$ cat config.mk
export PLATFORM = asap7
export DESIGN_NAME = quick_spi_cmd_sequencer
export DESIGN_NICKNAME = d
export VERILOG_FILES = /design/src/rtl/quick_spi_pkg.sv /design/src/rtl/quick_spi_cmd_fifo.sv /design/src/rtl/quick_spi_cmd_sequencer.sv
export SDC_FILE = /design/constraint.sdc
export NUM_CORES = 1
export LEC_CHECK = 0
export ABC_CLOCK_PERIOD_IN_PS = 260
export BUFFER_PORTS_ARGS = -buffer_cell BUFx2_ASAP7_75t_R
export CAP_MARGIN = 20
export CORE_ASPECT_RATIO = 2
export CORE_UTILIZATION = 27
export CORNER = BC
export CTS_CLUSTER_DIAMETER = 5
export DETAILED_ROUTE_END_ITERATION = 8
export GPL_ROUTABILITY_DRIVEN = 0
export SLEW_MARGIN = 30
export SYNTH_ARGS = -nofsm -noshare
export SYNTH_HDL_FRONTEND = slang
export SYNTH_SLANG_ARGS = --single-unit
$ cat constraint.sdc
# times in ps, capacitances in fF
create_clock -name clk -period 260 [get_ports clk]
set_input_delay 26 -clock clk [delete_from_list [all_inputs] [get_ports clk]]
set_output_delay 26 -clock clk [all_outputs]
set_load 2 [all_outputs]
$ cat src/rtl/quick_spi_pkg.sv
// quick_spi_pkg: shared FSM encoding, command-entry layout and field widths for the SPI command sequencer
package quick_spi_pkg;
  typedef enum logic [1:0] {IDLE, LAUNCH, WAIT_EOT, RESPOND} state_t;
  localparam int SLAVE_WIDTH = 2;
  localparam int DATA_OUT_WIDTH = 16;
  localparam int DATA_IN_WIDTH = 8;
  localparam int CMD_WIDTH = 19;
  localparam int CMD_DATA_LSB = 0;
  localparam int CMD_SLAVE_LSB = 16;
  localparam int CMD_WRITE_BIT = 18;
  function automatic logic [CMD_WIDTH-1:0] pack_cmd(input logic w, input logic [SLAVE_WIDTH-1:0] s, input logic [DATA_OUT_WIDTH-1:0] d);
    return {w, s, d};
  endfunction
endpackage

$ cat src/rtl/quick_spi_cmd_fifo.sv
// quick_spi_cmd_fifo: synchronous FIFO (clk, async reset, push/wdata in, pop/rdata out, full/empty/count status)
module quick_spi_cmd_fifo #(
  parameter int DEPTH = 4,
  parameter int WIDTH = 19
) (
  input  logic                     clk,
  input  logic                     reset,
  input  logic                     push,
  input  logic                     pop,
  input  logic [WIDTH-1:0]         wdata,
  output logic [WIDTH-1:0]         rdata,
  output logic                     full,
  output logic                     empty,
  output logic [$clog2(DEPTH):0]   count
);
  localparam int AW = $clog2(DEPTH);
  localparam int CW = AW + 1;
  logic [WIDTH-1:0] mem_q [DEPTH];
  logic [AW-1:0] wr_q, wr_d, rd_q, rd_d;
  logic [CW-1:0] cnt_q, cnt_d;
  logic do_push, do_pop;
  always_comb begin
    do_push = push & ~full;
    do_pop = pop & ~empty;
    wr_d = wr_q + AW'(do_push);
    rd_d = rd_q + AW'(do_pop);
    cnt_d = cnt_q + CW'(do_push) - CW'(do_pop);
  end
  always_ff @(posedge clk or posedge reset)
    if (reset) begin
      wr_q <= '0;
      rd_q <= '0;
      cnt_q <= '0;
    end else begin
      wr_q <= wr_d;
      rd_q <= rd_d;
      cnt_q <= cnt_d;
    end
  always_ff @(posedge clk)
    if (do_push) mem_q[wr_q] <= wdata;
  assign full = cnt_q == CW'(DEPTH);
  assign empty = cnt_q == '0;
  assign count = cnt_q;
  assign rdata = mem_q[rd_q];
endmodule

$ cat src/rtl/quick_spi_cmd_sequencer.sv
// quick_spi_cmd_sequencer: queues SPI commands, launches them one at a time on an SPI master, returns read data, flags EOT timeouts
module quick_spi_cmd_sequencer
  import quick_spi_pkg::*;
#(
  parameter int FIFO_DEPTH = 4,
  parameter int TIMEOUT_CYCLES = 4096
) (
  input  logic                      clk,
  input  logic                      reset,
  input  logic                      cmd_valid,
  output logic                      cmd_ready,
  input  logic                      cmd_write,
  input  logic [SLAVE_WIDTH-1:0]    cmd_slave,
  input  logic [DATA_OUT_WIDTH-1:0] cmd_data,
  output logic                      rsp_valid,
  input  logic                      rsp_ready,
  output logic [DATA_IN_WIDTH-1:0]  rsp_data,
  output logic [SLAVE_WIDTH-1:0]    rsp_slave,
  output logic                      spi_enable,
  output logic                      spi_start_transaction,
  output logic [SLAVE_WIDTH-1:0]    spi_slave,
  output logic                      spi_operation,
  output logic [DATA_OUT_WIDTH-1:0] spi_outgoing_data,
  input  logic                      spi_end_of_transaction,
  input  logic [DATA_IN_WIDTH-1:0]  spi_incoming_data,
  output logic                      busy,
  output logic                      timeout_error,
  input  logic                      error_clear
);
  localparam int TW = ($clog2(TIMEOUT_CYCLES + 1) > 12) ? $clog2(TIMEOUT_CYCLES + 1) : 12;
  localparam logic [TW-1:0] CNT_LAST = TW'(TIMEOUT_CYCLES - 1);
  state_t state_q, state_d;
  logic [CMD_WIDTH-1:0] cmd_q, cmd_d, fifo_rdata;
  logic [TW-1:0] cnt_q, cnt_d;
  logic [DATA_IN_WIDTH-1:0] rsp_data_q, rsp_data_d;
  logic [SLAVE_WIDTH-1:0] rsp_slave_q, rsp_slave_d;
  logic err_q, err_d, timeout;
  logic fifo_push, fifo_pop, fifo_full, fifo_empty;
  logic [$clog2(FIFO_DEPTH):0] fifo_count;
  assign cmd_ready = ~fifo_full & ~reset;
  assign fifo_push = cmd_valid & cmd_ready;
  quick_spi_cmd_fifo #(.DEPTH(FIFO_DEPTH), .WIDTH(CMD_WIDTH)) u_fifo (
    .clk(clk),
    .reset(reset),
    .push(fifo_push),
    .pop(fifo_pop),
    .wdata(pack_cmd(cmd_write, cmd_slave, cmd_data)),
    .rdata(fifo_rdata),
    .full(fifo_full),
    .empty(fifo_empty),
    .count(fifo_count)
  );
  always_ff @(posedge clk or posedge reset)
    if (reset) begin
      state_q <= IDLE;
      cmd_q <= '0;
      cnt_q <= '0;
      rsp_data_q <= '0;
      rsp_slave_q <= '0;
      err_q <= 1'b0;
    end else begin
      state_q <= state_d;
      cmd_q <= cmd_d;
      cnt_q <= cnt_d;
      rsp_data_q <= rsp_data_d;
      rsp_slave_q <= rsp_slave_d;
      err_q <= err_d;
    end
  always_comb begin
    state_d = state_q;
    cmd_d = cmd_q;
    cnt_d = cnt_q;
    rsp_data_d = rsp_data_q;
    rsp_slave_d = rsp_slave_q;
    timeout = 1'b0;
    case (state_q)
      IDLE: if (!fifo_empty) begin
        state_d = LAUNCH;
        cmd_d = fifo_rdata;
      end
      LAUNCH: begin
        state_d = WAIT_EOT;
        cnt_d = '0;
      end
      WAIT_EOT: if (spi_end_of_transaction) begin
        state_d = cmd_q[CMD_WRITE_BIT] ? IDLE : RESPOND;
        rsp_data_d = cmd_q[CMD_WRITE_BIT] ? rsp_data_q : spi_incoming_data;
        rsp_slave_d = cmd_q[CMD_WRITE_BIT] ? rsp_slave_q : cmd_q[CMD_SLAVE_LSB +: SLAVE_WIDTH];
      end else if (cnt_q == CNT_LAST) begin
        state_d = IDLE;
        timeout = 1'b1;
      end else begin
        cnt_d = cnt_q + 1'b1;
      end
      RESPOND: state_d = rsp_ready ? IDLE : RESPOND;
    endcase
    // a timeout in the same cycle as error_clear keeps the flag set
    err_d = timeout | (err_q & ~error_clear);
  end
  always_comb begin
    fifo_pop = (state_q == IDLE) & ~fifo_empty;
    spi_start_transaction = state_q == LAUNCH;
    rsp_valid = state_q == RESPOND;
    busy = (state_q != IDLE) | (fifo_count != '0);
  end
  assign spi_enable = ~reset;
  assign spi_slave = cmd_q[CMD_SLAVE_LSB +: SLAVE_WIDTH];
  assign spi_operation = cmd_q[CMD_WRITE_BIT];
  assign spi_outgoing_data = cmd_q[CMD_DATA_LSB +: DATA_OUT_WIDTH];
  assign rsp_data = rsp_data_q;
  assign rsp_slave = rsp_slave_q;
  assign timeout_error = err_q;
endmodule

# ---- Yosys cells after proc, flatten, opt, wreduce, memory -nomap -nowiden
# Memory sizes are Yosys's and may differ from the RTL's. A register that Yosys moved wholly into a read port is not among the register bits.
# Index checks and enable logic that the tools add are counted.
dict set report op_classes {
  add_sub_neg 5
  n_mul 0
  n_div 0
  order_cmp 0
  eq_ne 9
  shift 0
  mux 14
  n_bitwise 13
  n_reduce_logical 9
}
# cell n
set op_table {}
lappend op_table {{$mux 13} 2}
lappend op_table {{$pmux 13 s2} 1}
lappend op_table {{$add 13x1->13 const B} 1}
lappend op_table {{$eq 13x12->1 const B} 1}
lappend op_table {{$mux 2} 5}
lappend op_table {{$pmux 2 s4} 1}
lappend op_table {{$and 1x1->1} 6}
lappend op_table {{$ne 2x2->1 const B} 3}
lappend op_table {{$reduce_and 3->1} 2}
lappend op_table {{$mux 1} 5}
lappend op_table {{$not 1->1} 5}
lappend op_table {{$add 2x1->2} 2}
lappend op_table {{$eq 2x2->1 const B} 2}
lappend op_table {{$reduce_and 2->1} 2}
lappend op_table {{$reduce_bool 2->1} 2}
lappend op_table {{$add 3x1->3} 1}
lappend op_table {{$eq 3x3->1 const B} 1}
lappend op_table {{$logic_not 3->1} 1}
lappend op_table {{$ne 3x3->1 const B} 1}
lappend op_table {{$reduce_bool 3->1} 1}
lappend op_table {{$sub 3x1->3} 1}
lappend op_table {{$eq 2x1->1 const B} 1}
lappend op_table {{$logic_not 2->1} 1}
lappend op_table {{$or 1x1->1} 2}
dict set report totals {
  regBits 33
  latchBits 0
  ram_bits 76
  mem_bits_ro 0
  input_bits 33
  out_inout_bits 35
  elab_cells 59
  n_memories 1
}
# name depth width rd rd_clocked_by_memory_dff wr line
set mem_list {}
lappend mem_list {u_fifo.mem_q 4 19 1 1 1 quick_spi_cmd_fifo.sv:18} ;# logic [WIDTH-1:0] mem_q [DEPTH];

# ---- Longest topological paths before layout
# Gate-level depths: netlist (run 1).
dict set report depth {
  word_depth 7
  ltp_mapped 9
  mapped_depth_nobuf 8
}

# ---- Cells and area by module
# From an unflattened synthesis (run 1), not the netlist that was laid out.
dict set report hier_totals {
  hier_cells 699
  hier_area_um2 90.644
}
# mod n_inst cells_per_inst area_per_inst_um2 seq_area_each_um2
set by_module_without_submodules {}
lappend by_module_without_submodules {quick_spi_cmd_fifo 1 460 57.226 24.815}
lappend by_module_without_submodules {quick_spi_cmd_sequencer 1 239 33.417 17.059}

# ---- Worst setup path before layout (run 1)
# OpenSTA, ideal clock, no wires.
dict set report synth_timing {
  kind {input -> register}
  startpoint {input port reset}
  endpoint {register u_fifo.cnt_q[2], in the netlist u_fifo.count[2]}
  setup_ps 14.7
  arrival_time_ps 258.4
  slack_ps -13.1
  stages 8
  path_buffers 2
  cell_sequence {INVx2 > OA211x2 > BUFx6f > BUFx2 > AND2x2 > FAx1 > XNOR2x2 > XNOR2x2}
}
dict set report synth_between {
  elab_chain_cells 6
}
# element line
set synth_lines {}
lappend synth_lines {{start, declared} quick_spi_cmd_sequencer.sv:9} ;# input logic reset,
lappend synth_lines {{$not 1->1} quick_spi_cmd_sequencer.sv:40} ;# assign cmd_ready = ~fifo_full & ~reset;
lappend synth_lines {{$and 1x1->1} quick_spi_cmd_sequencer.sv:40}
lappend synth_lines {{$and 1x1->1} quick_spi_cmd_sequencer.sv:41} ;# assign fifo_push = cmd_valid & cmd_ready;
lappend synth_lines {{$and 1x1->1} quick_spi_cmd_fifo.sv:23} ;# do_push = push & ~full;
lappend synth_lines {{$add 3x1->3} quick_spi_cmd_fifo.sv:27} ;# cnt_d = cnt_q + CW'(do_push) - CW'(do_pop);
lappend synth_lines {{$sub 3x1->3} quick_spi_cmd_fifo.sv:27}
lappend synth_lines {{net u_fifo.cnt_d[2]} quick_spi_cmd_fifo.sv:20} ;# logic [CW-1:0] cnt_q, cnt_d;
lappend synth_lines {{end signal, assigned} quick_spi_cmd_fifo.sv:37} ;# cnt_q <= cnt_d;
lappend synth_lines {{end, declared} quick_spi_cmd_fifo.sv:20}
# The timed path passes the listed nets, and every way through them passes these cells.
# A chain may end at the register's enable or synchronous reset.

# ---- Worst setup path after layout (run 1)
dict set report layout_timing {
  startpoint {register u_fifo.cnt_q[0], in the netlist u_fifo.count[0]}
  endpoint {register u_fifo.cnt_q[2], in the netlist u_fifo.count[2]}
}
dict set report layout_between {
  elab_chain_cells 7
  word_cells_on_any_way 11
  cone_classes {add/sub: 2; eq/ne: 1; bitwise: 7; reduce/logical: 1}
}
# element line
set layout_lines {}
lappend layout_lines {{$eq 3x3->1} quick_spi_cmd_fifo.sv:41} ;# assign full = cnt_q == CW'(DEPTH);
lappend layout_lines {{$not 1->1} {quick_spi_cmd_fifo.sv:23, quick_spi_cmd_sequencer.sv:40}}
lappend layout_lines {{$and 1x1->1} quick_spi_cmd_sequencer.sv:40}
lappend layout_lines {{$and 1x1->1} quick_spi_cmd_sequencer.sv:41}
lappend layout_lines {{$and 1x1->1} quick_spi_cmd_fifo.sv:23}
lappend layout_lines {{$add 3x1->3} quick_spi_cmd_fifo.sv:27}
lappend layout_lines {{$sub 3x1->3 *} quick_spi_cmd_fifo.sv:27}
lappend layout_lines {{net u_fifo.cnt_d[2]} quick_spi_cmd_fifo.sv:20}
# Mark *: on every way through the listed nets, which the timed path passes. The rest lies on a longest branch.

==> impl_metrics.tcl, run 1 <==
set metrics [dict create \
    status "finished, final reports clean" \
    placed_area_um2 96.75 \
    avgSynthCellArea_um2 0.1384 \
    synth_cell_types 34 \
    crit_chain "AND3x1 -> NOR2x1 -> NAND2x1 -> OAI21x1 -> AND2x2 -> FAx1 -> XNOR2x2 -> XNOR2x2" \
    grtUsagem2 0.1115 \
    criticalPathCategory "reg -> reg" \
    yosys_warnings 1 \
    num_vias 5802 \
    gr-max-usage-layer "M3" \
    r2r_end "u_fifo.count[2]" \
    slowest_stage "DFFASRHQNx1" \
    startpoint "u_fifo.count[0]" \
    first_iter_violations 112 \
    seq_area_frac_synth 0.4825 \
    fin_crit_sh 0.9093 \
    ir_worst_vdd_mv 9.352 \
    finalWorstSetupSlack_ps 23.57 \
    final_util 0.3467 \
    combPwrFrac 0.384 \
    dieArea_um2 401.4 \
    postRouteAntennaNets 0 \
    p_leak_nw 60.70 \
    core_area_um2 317.3 \
    seq_area_um2 41.87 \
    p_sw_mw 1.505 \
    cp.arrival_ps 278 \
    area_delta_synth_final_pct 26.76 \
    worstRegToRegCells 8 \
    drv_cap 0 \
    setup_violations 0 \
    synth_most_common_cell "AO21x1" \
    cts_tree "done" \
    drc 0 \
    yosysTopAreaCell "DFFHQNx1" \
    crit_cells 8 \
    cp_common_cell "XNOR2x2" \
    nFillCells 1543 \
    holdWs_ps 3.326 \
    grt_usage 0.05766 \
    clk_pin_slew_ps 10 \
    slew_headroom 0.6344 \
    grt_use_m4 0.01636 \
    place_ws_ps 27.71 \
    antennaDiodeCount 0 \
    grt_max_degree 44 \
    hold_viol 0 \
    clock_latency_ps 59 \
    numPortBuffers 67 \
    dp_cells 906 \
    synth_ff_type "DFFHQNx1" \
    cp_max_fo 4 \
    vias_per_cell 5.796 \
    cp-start-kind "register" \
    swShare 0.3208 \
    r2r_start "u_fifo.count[0]" \
    hold_class "in -> reg" \
    tightest_slew_ps 117.0 \
    crit_required_ps 302 \
    wirelength_um 1790 \
    endpoint "u_fifo.count[2]" \
    wire_per_inst_um 1.788 \
    fin_nets 836 \
    cp-end-kind "register" \
    die_width_um 14.68 \
    path_delay_family "simple AND/OR/NAND/NOR gates" \
    netlist_area_um2 86.78 \
    cts_buffers 17 \
    clock_path_buffers 2 \
    fin_skew_ps 5.593 \
    design_area_um2 110.0 \
    tns_ps 0 \
    p_clk_frac 0.277 \
    clockRootBuffer "BUFx8" \
    io_pins 68 \
    synth_cells 627 \
    grt_pass1_wl_um 2864 \
    die_h_um 27.35 \
    cts.sinks 128 \
    yosysTopAreaCellShare 0.2554 \
    whs_path_depth 4 \
    synth_common_cells "AO21x1 (87), INVx1 (79), DFFHQNx1 (76)" \
    slew_viol_final 0 \
    start_util 0.2735 \
    cp_slowest_stage_delay_ps 52 \
    min_period_ps 236.4 \
    grt_overflow_total 0 \
    multi_input_area_um2 37.37 \
    instances_no_fill 1001 \
    synth_seq_cells 128 \
    p_int_mw 3.186 \
    rsz0062_at_grt "false" \
    synth_area_leaders "DFFHQNx1 (26%), DFFASRHQNx1 (23%), AO21x1 (8.8%)" \
    m3_usage 0.1288 \
    seqPwrFrac 0.339 \
    power_per_cell_area_mw_per_mm2 42650 \
    path_buf_inv 0 \
    async_flop_share 0.4063 \
    cts_htree_levels 4 \
    report.power.total_mw 4.691 \
    drive_gt1_frac 0.3644 \
    first_pass_iters 4 \
    hpwl_um 1201 \
    placementRows 93 \
    grt_pass1_vias 5636 \
    reg2reg_slack_ps 24 \
    fmax_mhz 4230 \
]
## logic make-up (layout without fill, tap and decap cells)
| group | count (synthesis) | count (layout) | synth area share |
|---|---|---|---|
| buf+inv | 121 | 258 | 0.08636 |
| xor+xnor | 6 | 6 | 0.01109 |
| compound gates | 200 | 200 | 0.2354 |
| other cells | 1 | 52 | 0.0005040 |
| simple gates | 170 | 170 | 0.1818 |
| flops | 128 | 128 | 0.4825 |
| fa+ha+maj | 1 | 1 | 0.002352 |
## flip-flops by register name (all words and copies together), names as in the netlist
name,count
u_fifo.count,3
u_fifo.rd_q,2
u_fifo.wr_q,2
cmd_q,19
cnt_q,13
rsp_data,8
u_fifo.mem_q,76
rsp_slave,2
state_q,2
timeout_error,1
## layout make-up
class,instances,share of cell area
Tap cell,186,0.04930
Sequential cell,128,0.3807
Clock buffer,27,0.07396
Multi-Input combinational cell,377,0.3397
Clock inverter,5,0.004771
Inverter,80,0.03207
Timing Repair Buffer,146,0.09887
Tie cell,52,0.02068
## how the worst min path moves through the flow
stage	from	end	slack (ps)
final	cmd_slave[1]	u_fifo.mem_q[1][17]	3
after global routing	spi_end_of_transaction	state_q[1]	2
after CTS	spi_incoming_data[0]	rsp_data[0]	0.1
after detailed placement	error_clear	timeout_error	33
after global placement	error_clear	timeout_error	33
after floorplan	error_clear	timeout_error	20
## layer usage
layer  vias to the layer above  routed length (um)
M1                        2374                   -
M6                           0                   0
M4                          47                  98
M7                           -                   0
M2                        3183                 656
M3                         198                 977
M5                           0                  57
## tightest hold or removal path, cell delays in order
cell	delay, ps
BUFx2	11
BUFx2	13
AND4x1	12
AO21x1	13
## power groups by stage
stage          logic, mW  clock network, mW  registers, mW
2_1_floorplan       1.57                  0           1.58
3_3_place_gp        1.78                  0           1.61
3_5_place_dp        1.79                  0           1.61
4_1_cts             1.82               1.31           1.59
5_1_grt             1.90               1.34           1.61
6_report            1.80               1.30           1.59
## placed cells by master, fill, tap and decap left out, types with 3 or more instances in the layout
cell type and instances:
AOI21x1 22, AND4x1 19, NAND2x1 56, OA21x2 37
DFFHQNx1 76, DFFASRHQNx1 52, OR3x1 10, BUFx24 4
TIEHIx1 52, OA211x2 40, BUFx12 4, BUFx2 132
INVx1 79, XNOR2x2 4, AND2x2 25, BUFx16f 16
NOR2x1 44, OR2x2 6, AO21x1 87, AND3x1 3
BUFx3 16, OAI21x1 7, AOI22x1 3
## timing repair
action,CTS,global route
hold endpoints to repair,95,2
gates resized for setup,0,0
setup buffers,0,0
hold buffers,62,1
endpoints found under the setup margin,0,0
Note: power is estimated with default switching activity, not from simulation.
==> run 2, diff against run 1 <==
--- a/config.mk
+++ b/config.mk
@@ -5,7 +5,7 @@
 export SDC_FILE = /design/constraint.sdc
 export NUM_CORES = 1
 export LEC_CHECK = 0
-export ABC_CLOCK_PERIOD_IN_PS = 260
+export ABC_CLOCK_PERIOD_IN_PS = 250
 export BUFFER_PORTS_ARGS = -buffer_cell BUFx2_ASAP7_75t_R
 export CAP_MARGIN = 20
 export CORE_ASPECT_RATIO = 2
==> constraint.sdc (replaced) <==
# times in ps, capacitances in fF
create_clock -name clk -period 250 [get_ports clk]
set_input_delay 25 -clock clk [delete_from_list [all_inputs] [get_ports clk]]
set_output_delay 25 -clock clk [all_outputs]
set_load 2 [all_outputs]
==> impl_metrics.tcl, run 2 (synthesis results as in run 1) <==
set metrics [dict create \
    slew_headroom 0.5992 \
    numPortBuffers 67 \
    min_to "u_fifo.mem_q[1][11]" \
    ir_worst_vdd_mv 9.675 \
    cts_buffers 17 \
    cts.sinks 128 \
    vias_per_cell 5.891 \
    area_delta_synth_final_pct 26.06 \
    largest_register "u_fifo.mem_q" \
    route.m3.wl_um 979 \
    fin_nets 839 \
    cp.arrival_ps 278 \
    grt_max_degree 44 \
    crit_chain "AND3x1 -> NOR2x1 -> NAND2x1 -> OAI21x1 -> AND2x2 -> FAx1 -> XNOR2x2 -> XNOR2x2" \
    placed_area_um2 96.81 \
    wirelength_um 1794 \
    num_vias 5915 \
    wl_m2_um 648 \
    clock_latency_ps 60 \
    hpwl_um 1178 \
    start_util 0.2735 \
    drc 0 \
    grt_pass1_wl_um 2835 \
    crit_required_ps 295 \
    p_leak_nw 59.91 \
    clockRootBuffer "BUFx8" \
    grt_pass1_vias 5672 \
    core_area_um2 317.3 \
    clk_pin_slew_ps 9 \
    hp-start "cmd_data[11]" \
    path_delay_family "simple AND/OR/NAND/NOR gates" \
    nFillCells 1584 \
    final_util 0.3448 \
    postRouteAntennaNets 0 \
    tns_ps 0 \
    path_buf_inv 0 \
    grtUsagem2 0.1090 \
    first_iter_violations 98 \
    cp_slowest_stage_delay_ps 53 \
    status "finished, final reports clean" \
    reg2reg_slack_ps 17 \
    reg.largest.list "u_fifo.mem_q (76), cmd_q (19), cnt_q (13)" \
    layout_common_cells "BUFx2 (135), AO21x1 (87), INVx1 (79)" \
    hold_class "in -> reg" \
    criticalPathCategory "reg -> reg" \
    drive_gt1_frac 0.3667 \
    cts_hold_buf 66 \
    slowest_stage "DFFASRHQNx1" \
    whs_path_depth 4 \
    tightest_slew_ps 128.2 \
    fin_skew_ps 5.619 \
    clock_path_buffers 2 \
    cp_max_fo 4 \
    min_period_ps 233.4 \
    slew_viol_final 0 \
    rsz0062_at_grt "false" \
    fmax_mhz 4285 \
    setup_violations 0 \
    gr-max-usage-layer "M3" \
    die_h_um 27.35 \
    io_pins 68 \
    first_pass_iters 3 \
    fin_crit_sh 0.9336 \
    antennaDiodeCount 0 \
    dieArea_um2 401.4 \
    finalWorstSetupSlack_ps 16.61 \
    power_per_cell_area_mw_per_mm2 43430 \
    cp_common_cell "XNOR2x2" \
    drv_cap 0 \
    final_common_cell "BUFx2" \
    grt_overflow_total 0 \
    hold_viol 0 \
    r2r_start "u_fifo.count[0]" \
    place_ws_ps 17.87 \
    r2r_end "u_fifo.count[2]" \
    worstRegToRegCells 8 \
    cts_tree "done" \
    placementRows 93 \
    cts_resized 0 \
    cts_htree_levels 4 \
    largest_reg_flops 76 \
    report.power.total_mw 4.750 \
    post_cts.repair.setup_buffers 0 \
    crit_cells 8 \
    grt_usage 0.05691 \
    cp-end-kind "register" \
    wl_m4_um 112 \
    wire_per_inst_um 1.787 \
    design_area_um2 109.4 \
    m3_usage 0.1284 \
    cp-start-kind "register" \
    grt_use_m4 0.01805 \
    die_width_um 14.68 \
]
## run 2: changes by cell type in the layout (fill, tap and decap cells not counted), sizes merged
cell	change
INV	+3
## run 2: power by group
part,switching [mW],internal [mW],total (mW)
logic,0.911,0.977,1.89
clock network,0.392,0.827,1.22
registers,0.258,1.39,1.64
total,1.56,3.19,4.75
## run 2: worst max-delay path by stage
stage	from	end
2_1_floorplan	reset	u_fifo.count[2]
3_3_place_gp	u_fifo.count[0]	u_fifo.count[2]
3_5_place_dp	u_fifo.count[0]	u_fifo.count[2]
4_1_cts	u_fifo.count[0]	u_fifo.count[2]
5_1_grt	u_fifo.count[0]	u_fifo.count[2]
6_report	u_fifo.count[0]	u_fifo.count[2]
## run 2: routing by layer
layer / vias up / part of all wire
M1: 2381 / -
M2: 3285 / 0.36
M3: 203 / 0.55
M4: 46 / 0.062
M5: 0 / 0.030
M6: 0 / 0
M7: - / 0
## run 2: tightest hold or removal path, delay by kind of cell
family	cells	cell delay, ps
AOI/OAI and AO/OA	1	12
buffers and inverters	2	24
and+or+nand+nor	1	12
## run 2: cell type report
cell class,count,area (um^2),share of cell area
clock inverter,8,0.7436,0.006797
clock buffer,24,7.028,0.06424
timing repair buffer,149,11.15,0.1020
tap,186,5.424,0.04958
multi-input combinational,377,37.37,0.3416
tie,52,2.274,0.02079
sequential,128,41.87,0.3828
inverter,80,3.528,0.03225
## run 2: per-stage QoR
stage,instances,hold WS (ps)
after floorplan,678,19.11
after global routing,1004,1.157
after detailed placement,906,31.54
after global placement,906,31.50
after CTS,1004,0.02202
final,1004,1.438
==> run 3, diff against run 2 <==
--- a/config.mk
+++ b/config.mk
@@ -8,7 +8,7 @@
 export ABC_CLOCK_PERIOD_IN_PS = 250
 export BUFFER_PORTS_ARGS = -buffer_cell BUFx2_ASAP7_75t_R
 export CAP_MARGIN = 20
-export CORE_ASPECT_RATIO = 2
+export CORE_ASPECT_RATIO = 0.6
 export CORE_UTILIZATION = 27
 export CORNER = BC
 export CTS_CLUSTER_DIAMETER = 5
==> impl_metrics.tcl, run 3 (synthesis results as in run 1) <==
set metrics [dict create \
    design_area_um2 106.8 \
    numPortBuffers 67 \
    nFillCells 1513 \
    io_pins 68 \
    postRouteAntennaNets 0 \
    cp.arrival_ps 270 \
    clock_path_buffers 2 \
    grt_max_degree 55 \
    grt_use_m4 0.02014 \
    power_per_cell_area_mw_per_mm2 44090 \
    core_area_um2 318.3 \
    fmax_mhz 4422 \
    cts_buffers 17 \
    placed_area_um2 94.57 \
    crit_chain "AND3x1 -> NOR2x1 -> NAND2x1 -> OAI21x1 -> AND2x2 -> FAx1 -> XNOR2x2 -> XNOR2x2" \
    fin_skew_ps 6.003 \
    antennaDiodeCount 0 \
    cp_common_cell "XNOR2x2" \
    die_h_um 15.89 \
    grt_pass1_wl_um 2835 \
    final_common_cell "BUFx2" \
    slowest_stage "DFFASRHQNx1" \
    cts_htree_levels 4 \
    crit_required_ps 294 \
    cp-start-kind "register" \
    cts_tree "done" \
    first_pass_iters 3 \
    largest_register "u_fifo.mem_q" \
    path_delay_family "simple AND/OR/NAND/NOR gates" \
    grtUsagem2 0.1494 \
    dieArea_um2 399.4 \
    hpwl_um 1143 \
    drv_cap 0 \
    die_width_um 25.14 \
    first_iter_violations 91 \
    post_cts.repair.setup_buffers 0 \
    m3_usage 0.09563 \
    wire_per_inst_um 1.966 \
    path_buf_inv 0 \
    clockRootBuffer "BUFx8" \
    wirelength_um 1813 \
    placementRows 51 \
    hold_viol 0 \
    area_delta_synth_final_pct 23.12 \
    min_period_ps 226.1 \
    gr-max-usage-layer "M2" \
    clk_pin_slew_ps 9 \
    clock_latency_ps 60 \
    largest_reg_flops 76 \
    multi_input_area_um2 37.37 \
    seq_area_um2 41.87 \
    num_vias 6036 \
    status "finished, final reports clean" \
    cts.sinks 128 \
    cp-end-kind "register" \
    slew_viol_final 0 \
    fin_nets 841 \
    drive_gt1_frac 0.3683 \
    cp_max_fo 4 \
    tightest_slew_ps 125.3 \
    setup_violations 0 \
    grt_pass1_vias 5477 \
    criticalPathCategory "reg -> reg" \
    start_util 0.2727 \
    fin_crit_sh 0.9045 \
    tns_ps 0 \
    vias_per_cell 6.547 \
    drc 0 \
    cp_slowest_stage_delay_ps 49 \
    grt_usage 0.05737 \
    layout_common_cells "BUFx2 (135), AO21x1 (87), INVx1 (79)" \
    grt_overflow_total 0 \
    ir_worst_vdd_mv 11.76 \
    hold_class "in -> reg" \
    p_leak_nw 59.96 \
    reg.largest.list "u_fifo.mem_q (76), cmd_q (19), cnt_q (13)" \
    rsz0062_at_grt "false" \
    slew_headroom 0.6083 \
]
-- run 3: cell types whose count changed in the layout (fill, tap and decap cells not counted), sizes merged --
| cell | change |
|---|---|
| BUF | +1 |
| INV | +1 |
-- run 3: timing repair --
| item | 4_1_cts | 5_1_grt |
|---|---|---|
| endpoints found under the hold margin | 85 | 0 |
| hold buffers | 67 | 0 |
| endpoints found under the setup margin | 0 | 0 |
| resized for setup | 0 | 0 |
-- run 3: worst min-delay path, cell delays in order --
cell and delay (ps):
BUFx2 10, INVx1 4, AO32x1 16, OR2x2 17
-- run 3: worst paths after layout --
check | startpoint | to | slack (ps) | depth (start not counted)
setup / recovery | u_fifo.count[2] | u_fifo.count[2] | 24 | 8
hold / removal | rsp_ready | state_q[1] | 2 | 4
setup reg to reg | u_fifo.count[2] | u_fifo.count[2] | 24 | 8
hold reg to reg | cmd_q[5] | cmd_q[5] | 39 | 1
max in group asynchronous | reset | cmd_q[14] | 211 | 3
min in group asynchronous | reset | rsp_data[6] | 5 | 3
-- run 3: metrics by stage --
step / total power, mW / std cells / utilization / hold WS [ps] / setup WS (ps)
6_report: 4.711 / 922 / 0.3357 / 1.985 / 23.88
5_1_grt: 4.877 / 922 / 0.3357 / 1.324 / 17.03
3_5_place_dp: 3.543 / 823 / 0.2971 / 31.40 / 25.32
2_1_floorplan: 3.278 / 678 / - / 19.11 / 3.160
3_3_place_gp: 3.533 / 823 / 0.2971 / 31.50 / 27.19
4_1_cts: 4.741 / 922 / 0.3357 / 0.6618 / 23.97
-- run 3: area by class of cell --
cell class / instances / area share
clock inverters: 9 / 0.007915
well taps: 102 / 0.02784
tie cells: 52 / 0.02129
multi-input cells: 377 / 0.3498
repair buffers: 151 / 0.1070
inverters: 80 / 0.03302
flip-flops and latches: 128 / 0.3919
clock buffers: 23 / 0.06127
-- run 3: power breakdown --
part	leakage, nW	internal (mW)	total [mW]	switching [mW]
sequential	17.6	1.38	1.65	0.262
clock	7.21	0.771	1.17	0.400
combinational	35.1	0.980	1.89	0.912
total	60.0	3.14	4.71	1.57
-- run 3: per-layer routing --
layer  share of wire  vias up  routed length (um)
M6                 0        0                   0
M5             0.030        0                  54
M7                 0        -                   0
M2              0.48     3340                 872
M4             0.076       64                 138
M3              0.41      248                 748
M1                 -     2384                   -
